===== src/rtl/line_sensor_filter_pkg.sv =====
// Shared constants and types for the line sensor filter.
package line_sensor_filter_pkg;

    localparam int ADC_W  = 12;
    localparam int NUM_CH = 3;

    // LINE_BITS is {CH1, CH2, CH3}; bit index of each channel.
    localparam int CH1_BIT = 2;
    localparam int CH2_BIT = 1;
    localparam int CH3_BIT = 0;

    localparam logic [NUM_CH-1:0] LINE_ALL_BLACK = 3'b111;
    localparam logic [NUM_CH-1:0] LINE_ALL_WHITE = 3'b000;

    typedef enum logic [1:0] {
        ST_FOLLOW    = 2'd0,
        ST_NODE_SEEN = 2'd1,
        ST_LOST      = 2'd2
    } fsm_state_e;

endpackage


===== src/rtl/line_sensor_filter_avg.sv =====
// One sensor channel: block accumulator, averaged value and hysteresis bit.
module sensor_avg_hyst
    import line_sensor_filter_pkg::*;
#(
    parameter int               AVG_LOG2 = 4,
    parameter logic [ADC_W-1:0] TH_HI    = 12'd2000,
    parameter logic [ADC_W-1:0] TH_LO    = 12'd1600
) (
    input  logic             sclk,
    input  logic             rst,
    input  logic             tick,
    input  logic             last,
    input  logic [ADC_W-1:0] adc_data,
    output logic [ADC_W-1:0] avg,
    output logic             line_bit
);

    // Wide enough for 2**AVG_LOG2 full-scale samples, so the sum never wraps.
    localparam int ACC_W = ADC_W + AVG_LOG2;

    logic [ACC_W-1:0] acc;
    logic [ACC_W-1:0] sum;
    logic [ADC_W-1:0] avg_nxt;
    logic             bit_nxt;

    // Running sum including the sample presented this tick; truncating divide.
    always_comb begin
        sum     = acc + ACC_W'(adc_data);
        avg_nxt = sum[ACC_W-1:AVG_LOG2];
    end

    // Hysteresis on the new average; inside the band the previous bit holds.
    always_comb begin
        bit_nxt = line_bit;
        if (avg_nxt >= TH_HI)
            bit_nxt = 1'b1;
        else if (avg_nxt <= TH_LO)
            bit_nxt = 1'b0;
    end

    // Accumulate on every tick; on the last sample publish and restart the block.
    always_ff @(posedge sclk) begin
        if (rst) begin
            acc      <= '0;
            avg      <= '0;
            line_bit <= 1'b0;
        end else if (tick) begin
            if (last) begin
                acc      <= '0;
                avg      <= avg_nxt;
                line_bit <= bit_nxt;
            end else begin
                acc <= sum;
            end
        end
    end

endmodule


===== src/rtl/line_sensor_filter.sv =====
// Line sensor filter: sample divider, 3 averaging/hysteresis channels,
// node / line-loss confirmation FSM.
module line_sensor_filter
    import line_sensor_filter_pkg::*;
#(
    parameter int               SAMPLE_DIV   = 48,
    parameter int               AVG_LOG2     = 4,
    parameter logic [ADC_W-1:0] TH_HI        = 12'd2000,
    parameter logic [ADC_W-1:0] TH_LO        = 12'd1600,
    parameter int               NODE_CONFIRM = 3
) (
    input  logic              sclk,
    input  logic              rst,
    input  logic [ADC_W-1:0]  ADC_DATA_CH1,
    input  logic [ADC_W-1:0]  ADC_DATA_CH2,
    input  logic [ADC_W-1:0]  ADC_DATA_CH3,
    output logic [ADC_W-1:0]  AVG_CH1,
    output logic [ADC_W-1:0]  AVG_CH2,
    output logic [ADC_W-1:0]  AVG_CH3,
    output logic              AVG_VALID,
    output logic [NUM_CH-1:0] LINE_BITS,
    output logic              NODE_PULSE,
    output logic [7:0]        NODE_COUNT,
    output logic              LINE_LOST
);

    if (TH_LO >= TH_HI) begin : g_th_check
        $error("line_sensor_filter: TH_LO must be below TH_HI");
    end

    localparam int DIV_W      = (SAMPLE_DIV > 1) ? $clog2(SAMPLE_DIV) : 1;
    localparam int CNT_W      = $clog2(NODE_CONFIRM + 1);
    localparam int VLD_STAGES = 0;
    localparam logic [CNT_W-1:0] CONFIRM = CNT_W'(NODE_CONFIRM);

    logic [DIV_W-1:0]              div_cnt;
    logic [AVG_LOG2-1:0]           smp_cnt;
    logic                          tick;
    logic                          last;
    logic                          final_tick;
    logic [VLD_STAGES:0]           vld_pipe;

    logic [NUM_CH-1:0][ADC_W-1:0]  adc_data;
    logic [NUM_CH-1:0][ADC_W-1:0]  avg;
    logic [NUM_CH-1:0]             line_bits;

    fsm_state_e                    state, state_nxt;
    logic [CNT_W-1:0]              blk_cnt, blk_nxt;
    logic [CNT_W-1:0]              wht_cnt, wht_nxt;
    logic                          node_pulse;
    logic [7:0]                    node_count;

    assign tick       = (div_cnt == DIV_W'(SAMPLE_DIV - 1));
    assign last       = &smp_cnt;
    assign final_tick = tick & last;
    assign adc_data   = {ADC_DATA_CH1, ADC_DATA_CH2, ADC_DATA_CH3};

    // Sample divider: free-running 0..SAMPLE_DIV-1.
    always_ff @(posedge sclk) begin
        if (rst)
            div_cnt <= '0;
        else if (tick)
            div_cnt <= '0;
        else
            div_cnt <= div_cnt + DIV_W'(1);
    end

    // Samples taken in the current block; all-ones marks the block's last sample.
    always_ff @(posedge sclk) begin
        if (rst)
            smp_cnt <= '0;
        else if (tick)
            smp_cnt <= smp_cnt + AVG_LOG2'(1);
    end

    // AVG_VALID trails the final tick by one cycle, aligned with the new averages.
    always_ff @(posedge sclk) begin
        if (rst)
            vld_pipe <= '0;
        else
            vld_pipe[0] <= final_tick;
    end

    for (genvar i = 0; i < NUM_CH; i++) begin : g_ch
        sensor_avg_hyst #(
            .AVG_LOG2 (AVG_LOG2),
            .TH_HI    (TH_HI),
            .TH_LO    (TH_LO)
        ) u_ch (
            .sclk     (sclk),
            .rst      (rst),
            .tick     (tick),
            .last     (last),
            .adc_data (adc_data[i]),
            .avg      (avg[i]),
            .line_bit (line_bits[i])
        );
    end

    // FSM state, confirm counters and registered node pulse / count.
    always_ff @(posedge sclk) begin
        if (rst) begin
            state      <= ST_FOLLOW;
            blk_cnt    <= '0;
            wht_cnt    <= '0;
            node_pulse <= 1'b0;
            node_count <= '0;
        end else begin
            state      <= state_nxt;
            blk_cnt    <= blk_nxt;
            wht_cnt    <= wht_nxt;
            node_pulse <= (state == ST_FOLLOW) && (state_nxt == ST_NODE_SEEN);
            if ((state == ST_FOLLOW) && (state_nxt == ST_NODE_SEEN))
                node_count <= node_count + 8'd1;
        end
    end

    // Next state: only evaluated on a fresh average, using the just-updated bits.
    always_comb begin
        state_nxt = state;
        blk_nxt   = blk_cnt;
        wht_nxt   = wht_cnt;
        if (vld_pipe[0]) begin
            if (line_bits == LINE_ALL_BLACK)
                blk_nxt = (blk_cnt == CONFIRM) ? CONFIRM : blk_cnt + CNT_W'(1);
            else
                blk_nxt = '0;
            if (line_bits == LINE_ALL_WHITE)
                wht_nxt = (wht_cnt == CONFIRM) ? CONFIRM : wht_cnt + CNT_W'(1);
            else
                wht_nxt = '0;

            case (state)
                ST_FOLLOW: begin
                    if (blk_nxt == CONFIRM)
                        state_nxt = ST_NODE_SEEN;
                    else if (wht_nxt == CONFIRM)
                        state_nxt = ST_LOST;
                end
                ST_NODE_SEEN: begin
                    if (line_bits != LINE_ALL_BLACK)
                        state_nxt = ST_FOLLOW;
                end
                ST_LOST: begin
                    if (line_bits != LINE_ALL_WHITE)
                        state_nxt = ST_FOLLOW;
                end
                default: state_nxt = ST_FOLLOW;
            endcase
        end
    end

    // Output decode.
    always_comb begin
        AVG_CH1    = avg[CH1_BIT];
        AVG_CH2    = avg[CH2_BIT];
        AVG_CH3    = avg[CH3_BIT];
        AVG_VALID  = vld_pipe[0];
        LINE_BITS  = line_bits;
        NODE_PULSE = node_pulse;
        NODE_COUNT = node_count;
        LINE_LOST  = (state == ST_LOST);
    end

endmodule


===== config.mk =====
export PLATFORM = asap7
export DESIGN_NAME = line_sensor_filter
export DESIGN_NICKNAME = d
export VERILOG_FILES = /design/src/rtl/line_sensor_filter_pkg.sv /design/src/rtl/line_sensor_filter_avg.sv /design/src/rtl/line_sensor_filter.sv
export SDC_FILE = /design/constraint.sdc
export NUM_CORES = 1
export LEC_CHECK = 0
export BUFFER_PORTS_ARGS = -buffer_cell BUFx2_ASAP7_75t_R
export CAP_MARGIN = 10
export CORE_AREA = 1.2 1.2 14.3 14.5
export CORNER = TC
export CTS_BUF_LIST = BUFx4_ASAP7_75t_R
export DETAILED_ROUTE_END_ITERATION = 7
export DIE_AREA = 0 0 15.5 15.7
export PLACE_DENSITY = 0.89
export SLEW_MARGIN = 20
export SYNTH_ARGS = -nofsm -noshare
export SYNTH_HDL_FRONTEND = slang
export SYNTH_SLANG_ARGS = --single-unit
export TNS_END_PERCENT = 10

===== constraint.sdc =====
# times in ps, capacitances in fF
create_clock -name sclk -period 830 [get_ports sclk]
set_input_delay 124.5 -clock sclk [delete_from_list [all_inputs] [get_ports sclk]]
set_output_delay 124.5 -clock sclk [all_outputs]
set_load 2 [all_outputs]

; ---- Word level (Yosys, flattened, before mapping)
; Cells that the tools add are included.
[word_totals]
in_bits = 38
wordCells = 76
output_inout_bits = 50
reg_bits = 113
[op_classes]
eq_ne = 10
muxes = 21
n_reduce_logical = 13
addsub = 8
bitwise = 1
magnitude_cmp = 6
[op_table]
columns = operator, count
row1 = 16-bit by 12-bit adder with 16-bit output, 3
row2 = 16-bit 2-to-1 mux, 3
row3 = "12-bit by 11-bit greater-or-equal comparator with 1-bit output, second input constant", 3
row4 = "12-bit by 11-bit less-or-equal comparator with 1-bit output, second input constant", 3
row5 = 2-bit 2-to-1 mux, 11
row6 = 6-bit AND reduction, 3
row7 = "2-bit equality test, second input constant", 5
row8 = "8-bit by 1-bit adder with 8-bit output, second input constant", 1
row9 = "6-bit by 1-bit adder with 6-bit output, second input constant", 1
row10 = "6-bit equality test, second input constant", 1
row11 = 1-bit 2-to-1 mux, 6
row12 = 2-bit one-hot mux with 3 select lines, 1
row13 = 2-bit nonzero test, 3
row14 = 5-bit AND reduction, 1
row15 = "2-bit by 1-bit adder with 2-bit output, second input constant", 2
row16 = "4-bit by 1-bit adder with 4-bit output, second input constant", 1
row17 = "2-bit by 1-bit equality test with 1-bit output, second input constant", 2
row18 = 4-bit AND reduction, 1
row19 = "3-bit equality test, second input constant", 1
row20 = 3-bit zero test, 1
row21 = "3-bit inequality test, second input constant", 1
row22 = 3-bit nonzero test, 1
row23 = 2-bit zero test, 1
row24 = 2-bit OR reduction, 1
row25 = 2 further kinds, 2

; ---- Depth between registers and ports, before layout
; Gate-level depths: netlist (run 1).
[depth]
ltp_word = 11
depth_mapped = 13
mapped_depth_nobuf = 13

; ---- Cells and area by module
; From an unflattened synthesis (run 1), not the netlist that was laid out.
[unflattened]
hier_cells = 931
hier_area_um2 = 115.401
[by_module_without_submodules]
columns = mod, cells_per_inst, area_per_inst_um2, seq_area_each_um2, n_inst
row1 = sensor_avg_hyst, 268, 32.761, 8.456, 3
row2 = line_sensor_filter, 127, 17.117, 7.582, 1

; ---- Worst setup path before layout (run 1)
; No wires, ideal clock.
[synth_timing]
kind = in2reg
from = input ADC_DATA_CH1[0]
to = register g_ch[2].u_ch.line_bit
n_path_buf = 0
required_ps = 812.4
setup_time_ps = 17.6
stages = 11
arrival_ps = 457.1
setup_slack_ps = 355.3
path_cell_list = AND2x2 > FAx1 > MAJx2 > MAJx2 > OA221x2 > OA211x2 > OR4x1 > XNOR2x2 > AND2x2 > AND5x1 > OR3x1
[synth_between]
elab_chain_cells = 4
word_cells_on_any_way = 6
cone_classes = 1 x add/sub / 2 x order compare / 1 x mux / 2 x reduce/logical
[synth_rtl]
columns = element, line_no
row1 = start: declaration, line_sensor_filter.sv:14  ; input logic [ADC_W-1:0] ADC_DATA_CH1,
row2 = 16-bit by 12-bit adder with 16-bit output (*), line_sensor_filter_avg.sv:28  ; sum = acc + ACC_W'(adc_data);
row3 = 12-bit by 11-bit less-or-equal comparator with 1-bit output / 12-bit by 11-bit greater-or-equal comparator with 1-bit output (equally long branches), "line_sensor_filter_avg.sv:37, line_sensor_filter_avg.sv:35"
row4 = 2-bit nonzero test (no line), --
row5 = 6-bit AND reduction (no line), --
row6 = end signal: assignment, line_sensor_filter_avg.sv:51  ; line_bit <= bit_nxt;
row7 = end: declaration, line_sensor_filter_avg.sv:15  ; output logic line_bit
; Every way passes the cells marked *; elsewhere a longest branch is shown, timed or not.
; A chain may end at the register's enable or synchronous reset.

; ---- Worst setup path in the final report (run 1)
[layout_timing]
from = register g_ch[0].u_ch.acc[0]
to = register g_ch[0].u_ch.line_bit
[layout_between]
elab_chain_cells = 4
word_cells_on_any_way = 6
cone_classes = 1 x add/sub / 2 x order compare / 1 x mux / 2 x reduce/logical
[layout_rtl]
columns = element, line_no
row1 = start: declaration, line_sensor_filter_avg.sv:21  ; logic [ACC_W-1:0] acc;
row2 = start signal: assignment, line_sensor_filter_avg.sv:53  ; acc <= sum;
row3 = 16-bit by 12-bit adder with 16-bit output (*), line_sensor_filter_avg.sv:28
row4 = 12-bit by 11-bit less-or-equal comparator with 1-bit output / 12-bit by 11-bit greater-or-equal comparator with 1-bit output (equally long branches), "line_sensor_filter_avg.sv:37, line_sensor_filter_avg.sv:35"
row5 = 2-bit nonzero test (no line), --
row6 = 6-bit AND reduction (no line), --
row7 = end signal: assignment, line_sensor_filter_avg.sv:51
row8 = end: declaration, line_sensor_filter_avg.sv:15
; Marked as above.

==> results of run 1 <==
## sequential cells by signal (all words and copies together) (netlist names)
name and flops:
wht_cnt 2, div_cnt 6, NODE_PULSE 1, smp_cnt 4, g_ch.u_ch.acc 48, g_ch.u_ch.line_bit 3, g_ch.u_ch.avg 36, NODE_COUNT 8
blk_cnt 2, AVG_VALID 1, state 2
## worst max-delay path: stages (launching register included)
cell,delay [ps]
DFFHQNx1_ASAP7_75t_R,56
INVx1_ASAP7_75t_R,19
AND2x2_ASAP7_75t_R,24
FAx1_ASAP7_75t_R,23
INVx1_ASAP7_75t_R,17
MAJx2_ASAP7_75t_R,28
AO221x1_ASAP7_75t_R,30
AND5x1_ASAP7_75t_R,46
AO221x1_ASAP7_75t_R,35
AND3x1_ASAP7_75t_R,35
XNOR2x2_ASAP7_75t_R,42
OA31x2_ASAP7_75t_R,24
OA21x2_ASAP7_75t_R,23
AO221x1_ASAP7_75t_R,30
## metrics by stage
| step | hold WS [ps] | power, mW | util | instances | area (sq um) |
|---|---|---|---|---|---|
| after global routing | 54.1 | 0.306 | 0.656 | 978 | 111 |
| final | 52.0 | 0.298 | 0.656 | 978 | 111 |
| after floorplan | 50.6 | 0.187 | - | 792 | 100 |
| after global placement | 51.9 | 0.194 | 0.636 | 943 | 107 |
| after detailed placement | 52.2 | 0.195 | 0.639 | 946 | 108 |
| after CTS | 52.4 | 0.299 | 0.656 | 978 | 111 |
## final timing paths
check / startpoint / endpoint / cells after the start
worst max register to register: g_ch[0].u_ch.acc[0]$_SDFFE_PP0P_ / g_ch[0].u_ch.line_bit$_SDFFE_PP0P_ / 13
worst min register to register: g_ch[0].u_ch.avg[9]$_SDFFE_PP0P_ / g_ch[0].u_ch.avg[9]$_SDFFE_PP0P_ / 1
worst min-delay path: g_ch[0].u_ch.avg[9]$_SDFFE_PP0P_ / g_ch[0].u_ch.avg[9]$_SDFFE_PP0P_ / 1
worst max-delay path: g_ch[0].u_ch.acc[0]$_SDFFE_PP0P_ / g_ch[0].u_ch.line_bit$_SDFFE_PP0P_ / 13
## layout make-up
type / count / area share
timing repair buffer: 93 / 0.0637
inverter: 126 / 0.0502
sequential: 113 / 0.298
clock buffer: 20 / 0.0185
multi-input combinational: 518 / 0.537
clock inverter: 12 / 0.00738
tap: 96 / 0.0253
## power by group
group          leakage, nW  total, mW  switching, mW  internal [mW]
Clock                 3.21      0.110         0.0629         0.0473
Sequential            24.7      0.161       0.000392          0.161
Combinational         76.9     0.0271         0.0148         0.0123
Total                  105      0.298         0.0780          0.220
## logic make-up after synthesis
kind of cell	count (synthesis)	synth area share
xor gates and xnor gates	63	0.101
AOI/OAI and AO/OA	214	0.261
and+or+nand+nor	221	0.201
adders and majority gates	20	0.0283
buffers and inverters	161	0.0807
DFF	113	0.328
## cell usage after synthesis (all sizes together), types with 13 or more instances
| cell | number | share of area |
|---|---|---|
| OR2 | 28 | 0.024 |
| AO32 | 33 | 0.038 |
| MAJ | 17 | 0.022 |
| AND3 | 38 | 0.033 |
| OA211 | 55 | 0.064 |
| INV | 126 | 0.055 |
| XNOR2 | 51 | 0.082 |
| NOR2 | 17 | 0.015 |
| OAI21 | 22 | 0.026 |
| AND2 | 36 | 0.031 |
| AO21 | 36 | 0.031 |
| OR3 | 22 | 0.019 |
| OA21 | 13 | 0.013 |
| BUF | 35 | 0.026 |
| NAND2 | 54 | 0.047 |
| DFFHQN | 113 | 0.33 |
## routing by layer
metal	part of all wire	global-route usage	vias up	routed length [microns]
M3	0.49	0.188	414	917
M1	-	-	2902	-
M6	0	0	0	0
M5	0.037	0.0293	0	69
M2	0.37	0.206	3935	695
M4	0.097	0.0323	73	180
M7	0	0	-	0
==> impl_results.rst, run 1 <==
.. list-table::
   :header-rows: 1

   * - Metric
     - Value
   * - Status
     - finished, final reports clean
   * - Clock latency on the worst-skew pair
     - 76 ps
   * - Per-cell routed wire length
     - 1.90 microns
   * - Die span in y
     - 15.7 microns
   * - Kind of start point of the critical path
     - register
   * - Highest-count cells in the layout ignoring fill and taps
     - 124 x INVx1_ASAP7_75t_R, 113 x DFFHQNx1_ASAP7_75t_R, 87 x BUFx2_ASAP7_75t_R, 55 x OA211x2_ASAP7_75t_R, 54 x NAND2x1_ASAP7_75t_R
   * - CTS tree
     - built
   * - Synth-to-Final Area Change
     - 10.1%
   * - Share of post-route cells with drive strength above 1
     - 0.396
   * - MaxCap Viol Count
     - 0
   * - Remaining antenna violation count after routing
     - 0
   * - RSZ-0062 raised after global routing
     - false
   * - Max Fanout on Critical Path
     - 4
   * - # DRC
     - 0
   * - Slew @ Worst Pin
     - 214 ps
   * - Worst setup EP type
     - register
   * - Placed wire-length estimate after detailed placement
     - 1380 microns
   * - Routability-driven placement congestion ratio
     - 0.560
   * - Synthesized area
     - 100 sq um
   * - TritonCTS sink count
     - 113
   * - Count of cells resized by post-cts repair
     - 0
   * - Area of the placeable core
     - 169 sq um
   * - Drt first pass iters
     - 4
   * - H-tree lvl count
     - 4
   * - Async S/R FF share, synth
     - 0
   * - Nets
     - 910
   * - Flip-flop and latch count after synthesis
     - 113
   * - Net count after synthesis
     - 833
   * - Skew final
     - 6.85 ps
   * - Setup Crit Path Kind
     - register to register
   * - Kind of path behind the tightest hold check
     - register to register
   * - Number of hold-slack violations in the final timing report
     - 0
   * - Count of hold buffers inserted by post-cts repair
     - 0
   * - Width of the die
     - 15.5 microns
   * - Slack of the worst reg-to-reg path
     - 389 ps
   * - Number of max-slew violations in the final report
     - 0
   * - Number of setup violations in the final report
     - 0
   * - Wire length of the first global-routing pass
     - 3030 microns
   * - Filler cell count in the final layout
     - 838
   * - Boundary Pins
     - 88
   * - Vias
     - 7324
   * - Required time at the worst-slack endpoint
     - 900 ps
   * - Initial core utilization
     - 0.596
   * - Leakage power total
     - 105 nW
   * - Yosys Warn Count
     - 1
   * - # Post-CTS Setup Buffers
     - 0
   * - Pin count of the biggest net entering global routing
     - 90
   * - Crit share post-route
     - 0.531
   * - Number of buffer cells added on primary ports
     - 87
   * - Vias per cell
     - 7.49
   * - Reg clk slew, reported paths
     - 22 ps
   * - Power per cell area
     - 2700 nW/um^2
   * - Unique masters post-synth
     - 40
   * - Pre-CTS setup slack
     - 322 ps
   * - Maximum resistive drop on vdd
     - 0.00114 V
   * - Number of cells produced by synthesis
     - 792
   * - Signal arrival time at the worst endpoint
     - 510 ps
   * - Detailed Route WL
     - 1860 microns
   * - Most common cell after layout, fill and taps aside
     - INVx1_ASAP7_75t_R
   * - CTS Root Cell
     - BUFx4_ASAP7_75t_R
   * - Sequential-to-total area share from yosys stat
     - 0.328
   * - GRT Overall Usage
     - 0.0938
   * - Floorplan row count
     - 48
   * - Most common flop cell mapped by yosys
     - DFFHQNx1_ASAP7_75t_R
   * - FF+latch area
     - 33.0 sq um
   * - Total area of multi-input combinational cells
     - 59.4 sq um
   * - Overall overflow remaining after global route
     - 0
   * - Setup slack after layout
     - 389 ps
   * - Relative slew slack
     - 0.332
   * - Setup tns final
     - 0 ps
   * - Synthesized area per cell
     - 0.127 sq um
   * - Ant diodes
     - 0
   * - Largest buffer count on any clock path
     - 2
   * - Die footprint
     - 243 sq um
   * - Upper clock frequency limit
     - 2270 MHz
   * - Minimum clock period
     - 441 ps
   * - Number of violations reported at the end of detailed-routing iteration 0
     - 233
   * - TritonCTS Buffers
     - 17
   * - Vias in the first global route
     - 6556
(Power assumes the default switching activity.)
==> run 2, diff against run 1 <==
Clock period 830 ps to 450 ps, I/O delays scaled along.
==> impl_results.rst, run 2 (synthesized netlist as in run 1, its figures left out) <==
.. list-table::
   :header-rows: 1

   * - Metric
     - Value
   * - Routed wl M4
     - 174 microns
   * - Remaining antenna violation count after routing
     - 0
   * - Clock latency on the worst-skew pair
     - 74 ps
   * - Per-cell routed wire length
     - 1.91 microns
   * - Number of max-slew violations in the final report
     - 0
   * - Cell type group with the largest total delay on the critical path
     - simple AND/OR/NAND/NOR gates
   * - Number of setup violations in the final report
     - 0
   * - Reg clk slew, reported paths
     - 22 ps
   * - Worst reg2reg path startpoint
     - g_ch[2].u_ch.acc[0]$_SDFFE_PP0P_
   * - Routability-driven placement congestion ratio
     - 0.572
   * - Crit path buf inv count
     - 1
   * - Slew @ Worst Pin
     - 105 ps
   * - Status
     - finished, final reports clean
   * - Setup Crit Path Kind
     - register to register
   * - Max Fanout on Critical Path
     - 3
   * - Kind of path behind the tightest hold check
     - primary input to register
   * - Ant diodes
     - 0
   * - RSZ-0062 raised after global routing
     - false
   * - Maximum resistive drop on vdd
     - 0.00171 V
   * - Number of violations reported at the end of detailed-routing iteration 0
     - 184
   * - Register bank with the most flops
     - g_ch.u_ch.acc
   * - Number of hold-slack violations in the final timing report
     - 0
   * - Most common cell after layout, fill and taps aside
     - INVx1_ASAP7_75t_R
   * - Number of buffer cells added on primary ports
     - 87
   * - # Post-CTS Setup Buffers
     - 0
   * - Signal arrival time at the worst endpoint
     - 499 ps
   * - CTS Root Cell
     - BUFx4_ASAP7_75t_R
   * - Area after detailed placement
     - 108 sq um
   * - Chain of cells forming the critical path
     - INVx1 > AND2x2 > FAx1 > MAJx2 > MAJx2 > OA221x2 > OA211x2 > OR4x1 > XNOR2x2 > AND2x2 > AND5x1 > OR3x1
   * - Detailed Route WL
     - 1880 microns
   * - Skew final
     - 4.89 ps
   * - Number of cells in the finished layout apart from fillers
     - 983
   * - TritonCTS sink count
     - 113
   * - Largest buffer count on any clock path
     - 2
   * - Wire length of the first global-routing pass
     - 3070 microns
   * - CTS tree
     - built
   * - Launch point of the worst hold path
     - rst
   * - Final standard cell area without fillers
     - 111 sq um
   * - Drt first pass iters
     - 4
   * - Placed wire-length estimate after detailed placement
     - 1420 microns
   * - GRT Overall Usage
     - 0.0951
   * - TritonCTS Buffers
     - 17
   * - Initial core utilization
     - 0.596
   * - Setup tns final
     - 0 ps
   * - Nets
     - 916
   * - H-tree lvl count
     - 4
   * - Number of cells after detailed placement
     - 952
   * - Boundary Pins
     - 88
   * - Area of the placeable core
     - 169 sq um
   * - Leakage power total
     - 105 nW
   * - Die footprint
     - 243 sq um
   * - Worst-path cell with the longest stage delay
     - DFFHQNx1_ASAP7_75t_R
   * - Minimum clock period
     - 437 ps
   * - Required time at the worst-slack endpoint
     - 512 ps
   * - Pin count of the biggest net entering global routing
     - 70
   * - Worst setup EP type
     - register
   * - MaxCap Viol Count
     - 0
   * - Number of flip-flops in the largest register
     - 48
   * - Share of the core filled with cells
     - 0.657
   * - Vias per cell
     - 7.46
   * - DR WL M3
     - 930 microns
   * - Floorplan row count
     - 48
   * - Width of the die
     - 15.5 microns
   * - Crit share post-route
     - 0.971
   * - Vias in the first global route
     - 6738
   * - Power per cell area
     - 4890 nW/um^2
   * - # DRC
     - 0
   * - Largest stage delay, worst path
     - 56 ps
   * - Kind of start point of the critical path
     - register
   * - M2 WL
     - 697 microns
   * - Synth-to-Final Area Change
     - 10.4%
   * - Start point of the critical path
     - g_ch[2].u_ch.acc[0]$_SDFFE_PP0P_
   * - Upper clock frequency limit
     - 2290 MHz
   * - Die span in y
     - 15.7 microns
   * - Share of post-route cells with drive strength above 1
     - 0.400
   * - Highest-count cells in the layout ignoring fill and taps
     - 124 x INVx1_ASAP7_75t_R, 113 x DFFHQNx1_ASAP7_75t_R, 87 x BUFx2_ASAP7_75t_R, 55 x OA211x2_ASAP7_75t_R, 54 x NAND2x1_ASAP7_75t_R
   * - Relative slew slack
     - 0.673
   * - Vias
     - 7329
   * - Overall overflow remaining after global route
     - 0
-- run 2: cell types whose count changed in the layout (fill, tap and decap cells not counted), sizes merged --
| cell | delta |
|---|---|
| INV | +2 |
| BUF | +3 |
-- run 2: power by group --
part,internal (mW),leakage [nW],switching [mW]
Clock,0.0774,3.00,0.117
Combinational,0.0231,77.3,0.0275
Sequential,0.296,24.7,0.000727
Total,0.397,105,0.145
-- run 2: stage by stage --
stage                     total power [mW]  worst slack [ps]  hold slack, ps
after floorplan                      0.346              31.2            50.6
after global routing                 0.556              2.24            17.9
after global placement               0.359              5.50            52.0
after detailed placement             0.360              2.70            52.3
after CTS                            0.543              13.4            19.3
final                                0.542              13.3            23.0
-- run 2: path summary, 6_finish.rpt --
check,cells after the start,slack (ps),end
setup / recovery,12,13,g_ch[2].u_ch.line_bit$_SDFFE_PP0P_
hold / removal,2,23,NODE_PULSE$_SDFF_PP0_
setup reg to reg,12,13,g_ch[2].u_ch.line_bit$_SDFFE_PP0P_
hold reg to reg,1,52,g_ch[0].u_ch.acc[1]$_SDFFE_PP0P_
-- run 2: metal layers --
layer | global-route usage | vias up | share of wire
M1 | - | 2913 | -
M2 | 0.205 | 3940 | 0.37
M3 | 0.194 | 404 | 0.50
M4 | 0.0302 | 72 | 0.093
M5 | 0.0327 | 0 | 0.040
M6 | 0 | 0 | 0
M7 | 0 | - | 0
-- run 2: repair_timing --
item / in CTS / in global routing
resized for setup: 0 / 1
setup endpoints to repair: 0 / 1
hold buffers: 0 / 0
hold endpoints to repair: 0 / 0
-- run 2: layout make-up --
class,instances,area [sq um]
multi-input cells,518,59.4
fillers,858,57.8
flip-flops and latches,113,33.0
repair buffers,99,7.45
inverters,126,5.55
well taps,96,2.80
clock buffers,17,1.74
clock inverters,14,0.962
==> run 3, diff against run 2 <==
Settings changed: PLACE_DENSITY 0.89 to 0.84.
==> impl_results.rst, run 3 (synthesized netlist as in run 1, its figures left out) <==
.. list-table::
   :header-rows: 1

   * - Metric
     - Value
   * - Status
     - finished, final reports clean
   * - Die span in y
     - 15.7 microns
   * - Routability-driven placement congestion ratio
     - 0.554
   * - Remaining antenna violation count after routing
     - 0
   * - Vias in the first global route
     - 6829
   * - Required time at the worst-slack endpoint
     - 510 ps
   * - Setup tns final
     - 0 ps
   * - Number of flip-flops in the largest register
     - 48
   * - H-tree lvl count
     - 4
   * - Reg clk slew, reported paths
     - 21 ps
   * - Crit share post-route
     - 0.964
   * - CTS tree
     - built
   * - TritonCTS Buffers
     - 17
   * - Share of post-route cells with drive strength above 1
     - 0.401
   * - Highest-count cells in the layout ignoring fill and taps
     - 124 x INVx1_ASAP7_75t_R, 113 x DFFHQNx1_ASAP7_75t_R, 87 x BUFx2_ASAP7_75t_R, 55 x OA211x2_ASAP7_75t_R, 54 x NAND2x1_ASAP7_75t_R
   * - Leakage power total
     - 105 nW
   * - Number of setup violations in the final report
     - 0
   * - Area after detailed placement
     - 108 sq um
   * - Largest buffer count on any clock path
     - 2
   * - Number of hold-slack violations in the final timing report
     - 0
   * - Final standard cell area without fillers
     - 111 sq um
   * - Pin count of the biggest net entering global routing
     - 39
   * - Nets
     - 918
   * - Overall overflow remaining after global route
     - 0
   * - Clock latency on the worst-skew pair
     - 73 ps
   * - Maximum resistive drop on vdd
     - 0.00200 V
   * - Synth-to-Final Area Change
     - 10.6%
   * - Detailed Route WL
     - 1890 microns
   * - Max Fanout on Critical Path
     - 4
   * - Minimum clock period
     - 434 ps
   * - Power per cell area
     - 4930 nW/um^2
   * - Register bank with the most flops
     - g_ch.u_ch.acc
   * - Per-cell routed wire length
     - 1.91 microns
   * - Worst hold slack across all endpoints
     - 24.2 ps
   * - Placed wire-length estimate after detailed placement
     - 1440 microns
   * - TritonCTS sink count
     - 113
   * - Number of cells after detailed placement
     - 954
   * - Number of buffer cells added on primary ports
     - 87
   * - MaxCap Viol Count
     - 0
   * - Filler cell count in the final layout
     - 902
   * - Skew final
     - 4.91 ps
   * - Relative slew slack
     - 0.678
   * - Number of violations reported at the end of detailed-routing iteration 0
     - 207
   * - Total area of multi-input combinational cells
     - 59.4 sq um
   * - Wire length of the first global-routing pass
     - 3100 microns
   * - Ant diodes
     - 0
   * - Signal arrival time at the worst endpoint
     - 494 ps
   * - CTS Root Cell
     - BUFx4_ASAP7_75t_R
   * - Vias per cell
     - 7.44
   * - Boundary Pins
     - 88
   * - Width of the die
     - 15.5 microns
   * - Count of hold buffers inserted by post-cts repair
     - 0
   * - Worst setup EP type
     - register
   * - Kind of path behind the tightest hold check
     - primary input to register
   * - Count of cells resized by post-cts repair
     - 0
   * - Number of max-slew violations in the final report
     - 0
   * - # Post-CTS Setup Buffers
     - 0
   * - Overall power of the completed layout
     - 0.548 mW
   * - Initial core utilization
     - 0.596
   * - Drt first pass iters
     - 5
   * - Slew @ Worst Pin
     - 103 ps
   * - Setup Crit Path Kind
     - register to register
   * - Die footprint
     - 243 sq um
   * - Floorplan row count
     - 48
   * - RSZ-0062 raised after global routing
     - false
   * - FF+latch area
     - 33.0 sq um
   * - Number of cells in the finished layout apart from fillers
     - 986
   * - # DRC
     - 0
   * - GRT Overall Usage
     - 0.0958
   * - Most common cell after layout, fill and taps aside
     - INVx1_ASAP7_75t_R
   * - Upper clock frequency limit
     - 2310 MHz
   * - Vias
     - 7337
   * - Kind of start point of the critical path
     - register
   * - Area of the placeable core
     - 169 sq um
## run 3: cell count changes in the layout (fill, tap and decap cells not counted), sizes merged
| cell | delta |
|---|---|
| INV | -1 |
| BUF | +4 |
## run 3: per-layer routing
| layer | global-route usage | routed length (microns) | up-vias |
|---|---|---|---|
| M5 | 0.0312 | 62 | 0 |
| M3 | 0.192 | 913 | 390 |
| M1 | - | - | 2917 |
| M6 | 0 | 0 | 0 |
| M7 | 0 | 0 | - |
| M2 | 0.214 | 724 | 3960 |
| M4 | 0.0281 | 187 | 70 |
## run 3: power by group
group,switching [mW],total [mW],leakage [nW],internal (mW)
Combinational,0.0275,0.0507,77.6,0.0231
Sequential,0.000709,0.297,24.7,0.297
Clock,0.116,0.200,3.14,0.0843
## run 3: worst paths after layout
check	from	endpoint	slack (ps)	cells past startpoint
max	g_ch[0].u_ch.acc[0]$_SDFFE_PP0P_	g_ch[0].u_ch.line_bit$_SDFFE_PP0P_	16	13
min	rst	NODE_PULSE$_SDFF_PP0_	24	2
max reg2reg	g_ch[0].u_ch.acc[0]$_SDFFE_PP0P_	g_ch[0].u_ch.line_bit$_SDFFE_PP0P_	16	13
min reg2reg	g_ch[2].u_ch.acc[1]$_SDFFE_PP0P_	g_ch[2].u_ch.acc[1]$_SDFFE_PP0P_	53	1
## run 3: final cells by class
class	count	area share
Clock inverter	13	0.00787
Clock buffer	19	0.0174
Inverter	126	0.0500
Timing Repair Buffer	101	0.0686
Multi-Input combinational cell	518	0.534
Sequential cell	113	0.296
Tap cell	96	0.0252
## run 3: worst max-delay path, stage by stage (launching register included)
cell and delay, ps:
DFFHQNx1_ASAP7_75t_R 54, INVx1_ASAP7_75t_R 18, AND2x2_ASAP7_75t_R 24, FAx1_ASAP7_75t_R 23
INVx1_ASAP7_75t_R 18, MAJx2_ASAP7_75t_R 28, AO221x1_ASAP7_75t_R 31, AND5x1_ASAP7_75t_R 47
AO221x1_ASAP7_75t_R 35, AND5x1_ASAP7_75t_R 44, XNOR2x2_ASAP7_75t_R 43, NOR3x1_ASAP7_75t_R 15
OA21x2_ASAP7_75t_R 23, AO221x1_ASAP7_75t_R 19
## run 3: metrics by stage
stage | utilization | setup slack (ps)
2_1_floorplan | - | 31.2
5_1_grt | 0.659 | 4.33
3_5_place_dp | 0.642 | 2.74
4_1_cts | 0.659 | 17.5
3_3_place_gp | 0.642 | 5.64
6_report | 0.659 | 16.2
